File: src/rtl/stopwatch_pkg.sv
// rtl/stopwatch_pkg.sv - shared state type, digit limits and BCD step helper
package stopwatch_pkg;

  typedef enum logic [1:0] {
    IDLE  = 2'd0,
    RUN   = 2'd1,
    PAUSE = 2'd2
  } state_t;

  localparam logic [3:0] DIGIT_MAX = 4'd9;
  localparam logic [3:0] TENS_MAX  = 4'd5;

  // Next BCD value for a digit with the given maximum; anything at or above
  // the maximum wraps to zero so a digit can never leave its legal range.
  function automatic logic [3:0] bcd_next(input logic [3:0] d, input logic [3:0] max);
    return (d >= max) ? 4'd0 : d + 4'd1;
  endfunction

endpackage

File: src/rtl/key_conditioner.sv
// rtl/key_conditioner.sv - pushbutton synchroniser, debouncer and press pulse
module key_conditioner #(
  parameter int SYNC_STAGES     = 2,
  parameter int DEBOUNCE_CYCLES = 500000
) (
  input  logic Clock,
  input  logic Reset_n,
  input  logic key_n,
  output logic press
);

  localparam int CNT_W = $clog2(DEBOUNCE_CYCLES + 1);

  logic [SYNC_STAGES-1:0] sync_q;
  logic                   synced;
  logic [CNT_W-1:0]       cnt_q;
  logic                   level_q;
  logic                   level_d1;
  logic                   level_d2;

  assign synced = sync_q[SYNC_STAGES-1];

  // Shift the raw key through the synchroniser chain; reset reads as released.
  always_ff @(posedge Clock or negedge Reset_n) begin
    if (!Reset_n) begin
      sync_q <= '1;
    end else begin
      sync_q[0] <= key_n;
      for (int i = 1; i < SYNC_STAGES; i++) begin
        sync_q[i] <= sync_q[i-1];
      end
    end
  end

  // Accept a new level only after it has differed from the current one for
  // DEBOUNCE_CYCLES consecutive samples; any agreeing sample restarts the count.
  always_ff @(posedge Clock or negedge Reset_n) begin
    if (!Reset_n) begin
      cnt_q   <= '0;
      level_q <= 1'b1;
    end else if (synced != level_q) begin
      if (cnt_q == CNT_W'(DEBOUNCE_CYCLES - 1)) begin
        cnt_q   <= '0;
        level_q <= synced;
      end else begin
        cnt_q <= cnt_q + 1'b1;
      end
    end else begin
      cnt_q <= '0;
    end
  end

  // Two delay flops then a registered falling-edge detect, so the press pulse
  // lands SYNC_STAGES+DEBOUNCE_CYCLES+1 cycles after the key is first sampled low.
  always_ff @(posedge Clock or negedge Reset_n) begin
    if (!Reset_n) begin
      level_d1 <= 1'b1;
      level_d2 <= 1'b1;
      press    <= 1'b0;
    end else begin
      level_d1 <= level_q;
      level_d2 <= level_d1;
      press    <= level_d2 & ~level_d1;
    end
  end

endmodule

File: src/rtl/bcd_stopwatch.sv
// rtl/bcd_stopwatch.sv - mm:ss BCD stopwatch with start/stop and clear keys
module bcd_stopwatch
  import stopwatch_pkg::*;
#(
  parameter int SYNC_STAGES     = 2,
  parameter int DEBOUNCE_CYCLES = 500000
) (
  input  logic       Clock,
  input  logic       Reset_n,
  input  logic       tick,
  input  logic       key_start_n,
  input  logic       key_clear_n,
  output logic [3:0] sec_ones,
  output logic [3:0] sec_tens,
  output logic [3:0] min_ones,
  output logic [3:0] min_tens,
  output logic       running,
  output logic       rollover
);

  logic   start_evt;
  logic   clear_evt;
  state_t state_q;
  state_t state_d;
  logic   count_en;
  logic   sec_ones_max;
  logic   sec_tens_max;
  logic   min_ones_max;
  logic   min_tens_max;

  key_conditioner #(
    .SYNC_STAGES    (SYNC_STAGES),
    .DEBOUNCE_CYCLES(DEBOUNCE_CYCLES)
  ) u_key_start (
    .Clock  (Clock),
    .Reset_n(Reset_n),
    .key_n  (key_start_n),
    .press  (start_evt)
  );

  key_conditioner #(
    .SYNC_STAGES    (SYNC_STAGES),
    .DEBOUNCE_CYCLES(DEBOUNCE_CYCLES)
  ) u_key_clear (
    .Clock  (Clock),
    .Reset_n(Reset_n),
    .key_n  (key_clear_n),
    .press  (clear_evt)
  );

  // Ticks are judged against the current state, so a start that coincides
  // with a RUN tick still lets that tick count before pausing.
  assign count_en     = tick && (state_q == RUN);
  assign sec_ones_max = (sec_ones >= DIGIT_MAX);
  assign sec_tens_max = (sec_tens >= TENS_MAX);
  assign min_ones_max = (min_ones >= DIGIT_MAX);
  assign min_tens_max = (min_tens >= TENS_MAX);

  // State register.
  always_ff @(posedge Clock or negedge Reset_n) begin
    if (!Reset_n) begin
      state_q <= IDLE;
    end else begin
      state_q <= state_d;
    end
  end

  // Next state: clear beats start from any state; start toggles run/pause.
  always_comb begin
    state_d = state_q;
    if (clear_evt) begin
      state_d = IDLE;
    end else if (start_evt) begin
      case (state_q)
        IDLE:    state_d = RUN;
        RUN:     state_d = PAUSE;
        PAUSE:   state_d = RUN;
        default: state_d = IDLE;
      endcase
    end
  end

  // running mirrors the state register exactly by decoding the next state.
  always_ff @(posedge Clock or negedge Reset_n) begin
    if (!Reset_n) begin
      running <= 1'b0;
    end else begin
      running <= (state_d == RUN);
    end
  end

  // Digit chain: each digit steps only when every lower digit is at its maximum.
  always_ff @(posedge Clock or negedge Reset_n) begin
    if (!Reset_n) begin
      sec_ones <= 4'd0;
      sec_tens <= 4'd0;
      min_ones <= 4'd0;
      min_tens <= 4'd0;
    end else if (clear_evt) begin
      sec_ones <= 4'd0;
      sec_tens <= 4'd0;
      min_ones <= 4'd0;
      min_tens <= 4'd0;
    end else if (count_en) begin
      sec_ones <= bcd_next(sec_ones, DIGIT_MAX);
      if (sec_ones_max) begin
        sec_tens <= bcd_next(sec_tens, TENS_MAX);
        if (sec_tens_max) begin
          min_ones <= bcd_next(min_ones, DIGIT_MAX);
          if (min_ones_max) begin
            min_tens <= bcd_next(min_tens, TENS_MAX);
          end
        end
      end
    end
  end

  // One-cycle pulse after the 59:59 -> 00:00 wrap.
  always_ff @(posedge Clock or negedge Reset_n) begin
    if (!Reset_n) begin
      rollover <= 1'b0;
    end else begin
      rollover <= !clear_evt && count_en && sec_ones_max && sec_tens_max
                  && min_ones_max && min_tens_max;
    end
  end

endmodule

File: config.mk
export PLATFORM = ihp-sg13g2
export DESIGN_NAME = bcd_stopwatch
export DESIGN_NICKNAME = d
export VERILOG_FILES = /design/src/rtl/stopwatch_pkg.sv /design/src/rtl/key_conditioner.sv /design/src/rtl/bcd_stopwatch.sv
export SDC_FILE = /design/constraint.sdc
export NUM_CORES = 1
export LEC_CHECK = 0
export BUFFER_PORTS_ARGS = -buffer_cell sg13g2_buf_4
export CAP_MARGIN = 10
export CELL_PAD_IN_SITES_DETAIL_PLACEMENT = 0
export CELL_PAD_IN_SITES_GLOBAL_PLACEMENT = 2
export CORE_UTILIZATION = 44
export CTS_BUF_LIST = sg13g2_buf_8 sg13g2_buf_16
export DETAILED_ROUTE_END_ITERATION = 7
export PLACE_DENSITY = 0.89
export SKIP_CTS_REPAIR_TIMING = 1
export SLEW_MARGIN = 20
export SYNTH_ARGS = -nofsm -noshare
export SYNTH_HDL_FRONTEND = slang
export SYNTH_SLANG_ARGS = --single-unit
File: constraint.sdc
create_clock -name Clock -period 2.8 [get_ports Clock]
set_input_delay 0.14 -clock Clock [delete_from_list [all_inputs] [get_ports Clock]]
set_output_delay 0.14 -clock Clock [all_outputs]
set_load 0.05 [all_outputs]
==> results.ini, run 1 <==
[yosys]
post-synth-top-count-cell=dfrbpq_1
syn_inst=340
synthFlopType=dfrbpq_1
synth.top_cell.area_share=0.553
ys_types=30
postSynthAreaPerCell_sq_um=17.7
synth_warnings=1
synth_area_leaders=dfrbpq_1, nor2_1, xnor2_1
ys_seq_elements=68
synth_area_leader_cell=dfrbpq_1
ys_seq_area_frac=0.553
synth_area_sq_mm=0.00602
yosys-top-cells-count=dfrbpq_1, nor2_1, xnor2_1

[job]
cap_violations=0

[clocking]
clk_pin_slew_worst_paths_ns=0.03
cts_tree=done
cts_made_buffers=17
htree_levels=4
clockRootBuffer=buf_8
clk_latency_ns=0.29
cts_max_path_buffers=2
cts_sinks=68

[sta]
fmax_mhz=657
worst_pin_slew_ns=0.462
finalCriticalPeriod_ns=1.52
period_share=0.543
slew_violations=0
drv_fanout=1
relSlewSlack=0.816
rsz0062_at_grt=no
tns_ns=0
hold_slack_ns=0.0445
setup_viol=0
hold_viol=0
skew_ns=0.00857

[floorplan]
n_tap_cell=0
dieWidth_um=152
num_io_pins=23
dieArea_sq_mm=0.0231
core_sq_mm=0.0132
start_util=0.455
rows=30
dieHeight_um=152

[power_and_ir_drop]
ir_drop_mv=4.20
p_leak_nw=422
switching_share=0.146
total_power_mw=2.57
p_sw_uw=375
clockPowerShare=0.471
intPower_mw=2.19
powerDensity_mw_per_mm2=358
power_frac_seq=0.515
p_comb_frac=0.014

[critical_path]
timing.rr.end=u_key_start.cnt_q[17]
worstRegToRegCells=4
reg2reg_from=u_key_start.cnt_q[0]
critPathLaunchType=register
crit_path_max_fanout=8
critPathArrivalTime_ns=1.67
criticalPathCategory=reg -> reg
crit_required_ns=2.95
crit_path_end_kind=register
r2r_setup_slack_ns=1.28

[drt]
drt-total-wl_mm=8.82
route.metal4.wl_um=108
drt_iter0_markers=102
first_pass_iters=4
wl_metal2_mm=4.79
wl_per_cell_um=22.3
vias=2475
route.metal3.wl_mm=3.92
drc_errors=0
via_per_inst=6.27
ant_nets=0

[grt]
antenna_found_initial=0
grt_pass1_vias=2553
grt_max_degree=17
grt_util_all_layers=0.0567
grt_overflow=0
grt_pass1_wl_mm=15.2

[cells_and_area]
syn2layout_area_growth_pct=19.1
fin_util=0.542
layout.nets=390
drive_gt1_frac=0.109
antenna_cells=0

[placement]
hpwl_mm=6.24
gp_congestion=0.469
port_buffers=20

[run_status]
status=finished with violations
violations=max-fanout violations

[hold_path]
hp-class=in -> async

cell usage in the layout (no fill, tap or decap), types with 8 or more instances in the layout:
| cell type | synthesis | final |
|---|---|---|
| xnor2_1 | 22 | 22 |
| buf_1 | 7 | 16 |
| buf_4 | 1 | 20 |
| dfrbpq_1 | 68 | 68 |
| buf_16 | 0 | 16 |
| xor2_1 | 9 | 9 |
| nand2_1 | 17 | 17 |
| nor4_1 | 11 | 11 |
| or3_1 | 8 | 8 |
| nand3_1 | 15 | 15 |
| nor2_1 | 50 | 50 |
| nor3_1 | 13 | 13 |
| o21ai_1 | 20 | 20 |
| inv_1 | 17 | 29 |
| a21oi_1 | 19 | 19 |
| nand4_1 | 15 | 15 |
critical path, cell delays in order, from the launching register on:
cell and delay (ns):
dfrbpq_1 0.23, nand4_1 0.41, nor4_2 0.37, mux2_2 0.25
nor4_1 0.12
cell families after synthesis:
logic type / Yosys count / synth area share
flops: 68 / 0.553
other cells: 1 / 0.00121
xor+xnor: 31 / 0.0747
mux: 5 / 0.0154
buf+inv: 30 / 0.0338
compound gates: 41 / 0.0633
simple gates: 164 / 0.258
worst max-delay path by stage:
stage | start | to
2_1_floorplan | sec_ones[0] | min_tens[1]
3_3_place_gp | u_key_start.cnt_q[0] | u_key_start.cnt_q[17]
3_5_place_dp | u_key_start.cnt_q[1] | u_key_start.cnt_q[17]
4_1_cts | u_key_start.cnt_q[1] | u_key_start.cnt_q[17]
5_1_grt | u_key_start.cnt_q[1] | u_key_start.cnt_q[17]
6_report | u_key_start.cnt_q[0] | u_key_start.cnt_q[17]
sequential cells by signal, indices dropped and copies added, names as in the netlist:
name                  cells
u_key_clear.press         1
min_ones                  4
u_key_clear.level_d1      1
u_key_start.press         1
state_q                   2
u_key_clear.cnt_q        19
rollover                  1
u_key_start.level_q       1
u_key_start.level_d2      1
running                   1
sec_tens                  3
sec_ones                  4
u_key_start.sync_q        2
u_key_start.cnt_q        19
u_key_start.level_d1      1
u_key_clear.sync_q        2
u_key_clear.level_d2      1
min_tens                  3
u_key_clear.level_q       1
layout make-up:
type / instances / area, sq um
Fill cell: 712 / 6060
Clock inverter: 12 / 65.3
Inverter: 17 / 92.5
Multi-Input combinational cell: 241 / 2480
Clock buffer: 17 / 749
Tie cell: 2 / 14.5
Sequential cell: 68 / 3330
Timing Repair Buffer: 38 / 439
routing by layer:
metal	GRT usage	vias to the layer above	share of wire
Metal5	0	-	0
Metal4	0.000786	0	0.012
Metal3	0.0890	28	0.44
Metal2	0.144	1116	0.54
Metal1	-	1331	-
power groups by stage:
stage | combinational, mW | sequential, mW | clock [mW]
5_1_grt | 0.0398 | 1.32 | 1.28
3_5_place_dp | 0.0342 | 1.33 | 0
3_3_place_gp | 0.0336 | 1.33 | 0
4_1_cts | 0.0344 | 1.32 | 1.23
6_report | 0.0353 | 1.32 | 1.21
2_1_floorplan | 0.0138 | 1.33 | 0
per-stage QoR:
stage          instances  instance area [sq um]  setup WS [ns]
2_1_floorplan        341                   6030           1.64
3_3_place_gp         364                   6320           1.35
3_5_place_dp         364                   6320           1.30
4_1_cts              393                   7140           1.28
5_1_grt              395                   7170           1.17
6_report             395                   7170           1.28
Note: power is estimated with default switching activity, not from simulation.
==> run 2: changes to the inputs <==
ABC_AREA = 1   (was unset)
CORE_UTILIZATION = 40   (was 44)
PLACE_DENSITY = 0.84   (was 0.89)
clock period = 1.4 ns   (was 2.8 ns; I/O delays follow)
==> run 2 against run 1 <==
The run ends with max-fanout violations, negative setup slack unresolved. Die area rose by 0.17%. Power rose by 100%. Non-clock buffer count rose by 24. Critical path type unchanged. Critical endpoint is now u_key_start.cnt_q[16].
==> results.ini, run 2 <==
[cells_and_area]
mostFrequentLayoutCell=inv_1  ; was dfrbpq_1
seqCellArea_sq_mm=0.00334  ; was 0.00333 sq mm
fin_cells=418  ; was 395
antenna_cells=0  ; unchanged
layout_common_cells=inv_1, dfrbpq_1, nor2_1, buf_1, nor3_1  ; was dfrbpq_1, nor2_1, inv_1, xnor2_1
syn2layout_area_growth_pct=27.0  ; was 19.1%
top_regs=u_key_clear.cnt_q (19), u_key_start.cnt_q (19)  ; unchanged
drive_gt1_frac=0.158  ; was 0.109
n_fill_cell=746  ; was 712
multi_input_area_sq_mm=0.00184  ; was 0.00248 sq mm
finalInstanceArea_sq_mm=0.00696  ; was 0.00717 sq mm
layout.nets=413  ; was 390

[run_status]
status=finished with violations  ; unchanged
violations=max-fanout violations, negative setup slack  ; was max-fanout violations

[critical_path]
r2r_setup_slack_ns=-0.07  ; was 1.28 ns
timing.rr.end=u_key_start.cnt_q[16]  ; was u_key_start.cnt_q[17]
crit_path_end_kind=register  ; unchanged
critPathLaunchType=register  ; unchanged
path_cells=nand3_1 -> nor2b_2 -> nand4_1 -> nor3_2 -> nand4_1 -> buf_4 -> nor4_2 -> inv_1 -> nor2b_2 -> nor2_1 -> nor2_1  ; was nand4_1 -> nor4_2 -> mux2_2 -> nor4_1
crit_required_ns=1.57  ; was 2.95 ns
critPathArrivalTime_ns=1.64  ; was 1.67 ns
crit_path_end=u_key_start.cnt_q[16]  ; was u_key_start.cnt_q[17]
cpPeakStageDelay_ns=0.20  ; was 0.41 ns
crit_path_max_fanout=4  ; was 8
cpMaxStageDelayCell=nor4_2  ; was nand4_1
reg2reg_from=u_key_start.cnt_q[0]  ; unchanged
cp-startpoint=u_key_start.cnt_q[0]  ; unchanged
criticalPathCategory=reg -> reg  ; unchanged
worstRegToRegCells=11  ; was 4

[hold_path]
hp-class=in -> reg  ; was in -> async
hold_path_startpoint=tick

[placement]
placed_cell_area_sq_mm=0.00597  ; was 0.00632 sq mm
pre_cts_ws_ns=-0.0338  ; was 1.30 ns
gp_congestion=0.476  ; was 0.469
hpwl_mm=5.95  ; was 6.24 mm
port_buffers=20  ; unchanged
dp.cells=377  ; was 364

[sta]
worst_pin_slew_ns=0.232  ; was 0.462 ns
rsz0062_at_grt=yes  ; was no
setup_viol=8  ; was 0
setup_ws_ns=-0.0651  ; was 1.28 ns
skew_ns=0.00707  ; was 0.00857 ns
hold_viol=0  ; unchanged
fmax_mhz=683  ; was 657 MHz
relSlewSlack=0.907  ; was 0.816
slew_violations=0  ; unchanged
drv_fanout=1  ; unchanged
finalCriticalPeriod_ns=1.47  ; was 1.52 ns
period_share=1.05  ; was 0.543
tns_ns=-0.238  ; was 0 ns

[floorplan]
dieWidth_um=152  ; about the same
start_util=0.415  ; was 0.455
rows=30  ; unchanged
dieHeight_um=152  ; about the same
dieArea_sq_mm=0.0231  ; about the same
core_sq_mm=0.0132  ; unchanged
n_tap_cell=0  ; unchanged
num_io_pins=23  ; unchanged

[drt]
drt_iter0_markers=80  ; was 102
ant_nets=0  ; unchanged
first_pass_iters=4  ; unchanged
via_per_inst=5.50  ; was 6.27
wl_per_cell_um=19.8  ; was 22.3 um
vias=2298  ; was 2475
drt-total-wl_mm=8.26  ; was 8.82 mm
drc_errors=0  ; unchanged

[power_and_ir_drop]
clockPowerShare=0.474  ; was 0.471
powerDensity_mw_per_mm2=738  ; was 358 mW/mm^2
p_leak_nw=434  ; was 422 nW
p_sw_uw=762  ; was 375 uW
p_comb_frac=0.015  ; was 0.014
intPower_mw=4.38  ; was 2.19 mW
switching_share=0.148  ; was 0.146
ir_drop_mv=8.16  ; was 4.20 mV
power_frac_seq=0.511  ; was 0.515

[job]
cap_violations=0  ; unchanged

[clocking]
cts_sinks=68  ; unchanged
clk_latency_ns=0.29  ; about the same
clk_pin_slew_worst_paths_ns=0.03  ; about the same
cts_made_buffers=17  ; unchanged
htree_levels=4  ; unchanged
cts_max_path_buffers=2  ; unchanged
clockRootBuffer=buf_8  ; unchanged
cts_tree=done  ; unchanged

[grt]
grt_util_all_layers=0.0525  ; was 0.0567
grt_max_degree=17  ; unchanged
antenna_found_initial=0  ; unchanged
grt_overflow=0  ; unchanged
grt_pass1_wl_mm=13.8  ; was 15.2 mm
grt_pass1_vias=2308  ; was 2553

[yosys]
ys_seq_area_frac=0.607  ; was 0.553
yosys-top-cells-count=dfrbpq_1, inv_1, nor2_1  ; was dfrbpq_1, nor2_1, xnor2_1
ys_types=27  ; was 30
synth_area_sq_mm=0.00548  ; was 0.00602 sq mm
synth_area_leaders=dfrbpq_1, nor2_1, inv_1  ; was dfrbpq_1, nor2_1, xnor2_1
synthFlopType=dfrbpq_1  ; unchanged
ys_seq_elements=68  ; unchanged
synth_area_leader_cell=dfrbpq_1  ; unchanged
synth_warnings=1  ; unchanged
synth.top_cell.area_share=0.607  ; was 0.553
post-synth-top-count-cell=dfrbpq_1  ; unchanged
postSynthAreaPerCell_sq_um=16.6  ; was 17.7 sq um
syn_inst=330  ; was 340

-- run 2: worst min path at each step --
| stage | endpoint | slack, ns | cells after the start |
|---|---|---|---|
| finish | rollover | 0.08 | 4 |
| global placement | u_key_clear.sync_q[1] | 0.19 | 0 |
| detailed placement | u_key_start.sync_q[1] | 0.19 | 0 |
| floorplan | u_key_clear.sync_q[0] | 0.12 | 1 |
| global route | rollover | 0.08 | 4 |
| CTS | u_key_clear.sync_q[0] | -0.12 | 2 |
-- run 2: layout make-up --
| class | instances | share of cell area |
|---|---|---|
| Clock buffer | 17 | 0.108 |
| Clock inverter | 12 | 0.00938 |
| Inverter | 59 | 0.0464 |
| Multi-Input combinational cell | 198 | 0.264 |
| Sequential cell | 68 | 0.480 |
| Tie cell | 2 | 0.00208 |
| Timing Repair Buffer | 62 | 0.0912 |
-- run 2: per-layer routing --
layer	GRT usage	vias up	routed length, um
Metal4	0	0	118
Metal1	-	1289	-
Metal2	0.141	984	4570
Metal5	0	-	0
Metal3	0.0769	25	3580
-- run 2: cell families (layout without fill, tap and decap cells) --
kind of cell	after synthesis	in the layout	share of synthesized area
other cells	1	2	0.00132
compound gates	25	25	0.0433
buf+inv	63	150	0.0638
flops	68	68	0.607
xor+xnor	3	3	0.00794
mux	2	2	0.00662
simple gates	168	168	0.270
-- run 2: worst max-delay path: cells and delay by family (launching register included) --
| kind | cells | cell delay (ns) |
|---|---|---|
| simple gates | 9 | 0.97 |
| flops | 1 | 0.19 |
| buf+inv | 2 | 0.18 |
-- run 2: per-stage QoR --
step,hold slack [ns],util,power (mW)
3_3_place_gp,0.185,0.452,2.71
4_1_cts,-0.116,0.513,5.17
6_report,0.0759,0.526,5.14
5_1_grt,0.0784,0.526,5.27
2_1_floorplan,0.121,-,2.67
3_5_place_dp,0.186,0.452,2.71
-- run 2: power by group through the flow --
stage | clock network [mW] | registers (mW) | logic, mW
global route | 2.56 | 2.62 | 0.0885
global placement | 0 | 2.64 | 0.0703
detailed placement | 0 | 2.64 | 0.0711
floorplan | 0 | 2.64 | 0.0257
finish | 2.44 | 2.62 | 0.0782
CTS | 2.47 | 2.62 | 0.0720
==> run 3: changes to the inputs <==
CELL_PAD_IN_SITES_GLOBAL_PLACEMENT = 1   (was 2)
CORE_UTILIZATION = 44   (was 40)
CTS_CLUSTER_SIZE = 8   (was unset)
PLACE_DENSITY = 0.79   (was 0.84)
==> run 3 against run 2 <==
The run still ends with max-fanout violations, negative setup slack unresolved. Non-clock buffer count is 6 lower. Worst setup slack worse by 0.014 ns. Wire length is 4.5% lower. Via count is 1.3% lower. Die area is 7.0% lower. Sequential share of layout area is 0.30 points higher. Flip-flop and latch count stayed put. Global-route usage is 0.22 points higher. Critical path type unchanged. Core utilization is 4.0 points higher. Combinational power is 0.9% lower. Largest power group unchanged.
==> results.ini, run 3 (synthesis gave the netlist of run 2 again) <==
[drt]
drc_errors=0  ; unchanged
vias=2269  ; was 2298
wl_per_cell_um=19.2  ; was 19.8 um
drt-total-wl_mm=7.89  ; was 8.26 mm
first_pass_iters=4  ; unchanged
via_per_inst=5.51  ; was 5.50
route.metal3.wl_mm=3.41  ; was 3.58 mm
drt_iter0_markers=144  ; was 80
wl_metal2_mm=4.43  ; was 4.57 mm
route.metal4.wl_um=59  ; was 118 um
ant_nets=0  ; unchanged
top_layer=Metal4  ; unchanged

[power_and_ir_drop]
ir_drop_mv=8.02  ; was 8.16 mV
total_power_mw=5.11  ; was 5.14 mW
p_leak_nw=374  ; was 434 nW
powerDensity_mw_per_mm2=738  ; about the same

[placement]
gp_congestion=0.460  ; was 0.476
dp.cells=373  ; was 377
hpwl_mm=5.74  ; was 5.95 mm
pre_cts_ws_ns=-0.0691  ; was -0.0338 ns
port_buffers=20  ; unchanged

[sta]
skew_ns=0.00341  ; was 0.00707 ns
drv_fanout=1  ; unchanged
rsz0062_at_grt=yes  ; unchanged
hold_slack_ns=0.0716  ; was 0.0759 ns
fmax_mhz=676  ; was 683 MHz
worst_pin_slew_ns=0.234  ; was 0.232 ns
period_share=1.06  ; was 1.05
relSlewSlack=0.907  ; about the same
slew_violations=0  ; unchanged
setup_ws_ns=-0.0795  ; was -0.0651 ns
setup_viol=5  ; was 8
hold_viol=0  ; unchanged
finalCriticalPeriod_ns=1.48  ; was 1.47 ns

[grt]
grt_util_all_layers=0.0548  ; was 0.0525
antenna_found_initial=0  ; unchanged
grt_pass1_wl_mm=13.4  ; was 13.8 mm
grt_max_degree=17  ; unchanged
grt_overflow=0  ; unchanged
grt_pass1_vias=2313  ; was 2308

[critical_path]
path_cells=nand3_1 -> nor2b_2 -> nand4_1 -> nor3_2 -> nand4_1 -> buf_2 -> nor4_2 -> inv_1 -> nor2b_2 -> nor2_1 -> nor2_1  ; was nand3_1 -> nor2b_2 -> nand4_1 -> nor3_2 -> nand4_1 -> buf_4 -> nor4_2 -> inv_1 -> nor2b_2 -> nor2_1 -> nor2_1
critPathLaunchType=register  ; unchanged
crit_family=simple AND/OR/NAND/NOR gates  ; unchanged
crit_path_max_fanout=4  ; unchanged
cpMaxStageDelayCell=nand4_1  ; was nor4_2
crit_path_end_kind=register  ; unchanged
crit_buf_inv=2  ; unchanged
critPathArrivalTime_ns=1.65  ; was 1.64 ns
criticalPathCategory=reg -> reg  ; unchanged
cpPeakStageDelay_ns=0.20  ; about the same
crit_required_ns=1.57  ; about the same

[clocking]
htree_levels=4  ; unchanged
clockRootBuffer=buf_8  ; unchanged
cts_tree=done  ; unchanged
cts_max_path_buffers=2  ; unchanged
cts_made_buffers=17  ; unchanged
clk_latency_ns=0.29  ; about the same
clk_pin_slew_worst_paths_ns=0.03  ; about the same
cts_sinks=68  ; unchanged

[cells_and_area]
layout_common_cells=inv_1, dfrbpq_1, nor2_1, nor3_1, buf_1  ; was inv_1, dfrbpq_1, nor2_1, buf_1, nor3_1
syn2layout_area_growth_pct=26.1  ; was 27.0%
mostFrequentLayoutCell=inv_1  ; unchanged
fin_cells=412  ; was 418
layout.nets=407  ; was 413
n_fill_cell=663  ; was 746
top_regs=u_key_clear.cnt_q (19), u_key_start.cnt_q (19)  ; unchanged
drive_gt1_frac=0.163  ; was 0.158
antenna_cells=0  ; unchanged

[floorplan]
num_io_pins=23  ; unchanged
n_tap_cell=0  ; unchanged
dieWidth_um=147  ; was 152 um
start_util=0.449  ; was 0.415
rows=29  ; was 30
core_sq_mm=0.0122  ; was 0.0132 sq mm
dieHeight_um=147  ; was 152 um
dieArea_sq_mm=0.0215  ; was 0.0231 sq mm

[run_status]
violations=max-fanout violations, negative setup slack  ; unchanged
status=finished with violations  ; unchanged

[job]
cap_violations=0  ; unchanged

[hold_path]
hp-class=in -> reg  ; unchanged

[run 3: cell count changes in the layout (fill, tap and decap cells not counted), sizes merged]
cell  before  now
buf       76   70
[run 3: where the power goes]
group | switching (mW) | internal [mW]
Sequential | 0.00586 | 2.62
Combinational | 0.0517 | 0.0257
Clock | 0.672 | 1.73
Total | 0.730 | 4.38
[run 3: per-layer routing]
metal | up-vias | global-route usage
Metal5 | - | 0
Metal4 | 0 | 0
Metal3 | 18 | 0.0846
Metal2 | 974 | 0.141
Metal1 | 1277 | -
[run 3: area by class of cell]
class / instances / area (sq um) / area share
Tie cell: 2 / 14.5 / 0.00210
Timing Repair Buffer: 56 / 588 / 0.0850
Sequential cell: 68 / 3340 / 0.483
Multi-Input combinational cell: 198 / 1840 / 0.265
Clock buffer: 17 / 749 / 0.108
Inverter: 59 / 325 / 0.0470
Clock inverter: 12 / 65.3 / 0.00944
[run 3: worst register-to-register path, stage by stage (launching register included)]
cell and delay, ns:
dfrbpq_2 0.19, nand3_1 0.12, nor2b_2 0.08, nand4_1 0.13, nor3_2 0.11, nand4_1 0.20
buf_2 0.14, nor4_2 0.17, inv_1 0.08, nor2b_2 0.06, nor2_1 0.04, nor2_1 0.05
[run 3: path summary, 6_finish.rpt]
check,startpoint,endpoint,slack (ns),cells past startpoint
worst max-delay path,u_key_start.cnt_q[1],u_key_start.cnt_q[16],-0.08,11
worst min-delay path,tick,rollover,0.07,4
worst max register to register,u_key_start.cnt_q[1],u_key_start.cnt_q[16],-0.08,11
worst min register to register,u_key_clear.sync_q[0],u_key_clear.sync_q[1],0.19,0
max in group asynchronous,Reset_n,u_key_start.cnt_q[7],0.55,4
min in group asynchronous,Reset_n,rollover,0.35,2
[run 3: through the flow]
| stage | utilization | TNS (ns) | cell area [sq um] |
|---|---|---|---|
| after floorplan | - | 0 | 5490 |
| after global placement | 0.487 | 0 | 5940 |
| after detailed placement | 0.487 | -0.0855 | 5940 |
| after CTS | 0.554 | -0.250 | 6760 |
| after global routing | 0.567 | -1.70 | 6920 |
| final | 0.567 | -0.212 | 6920 |
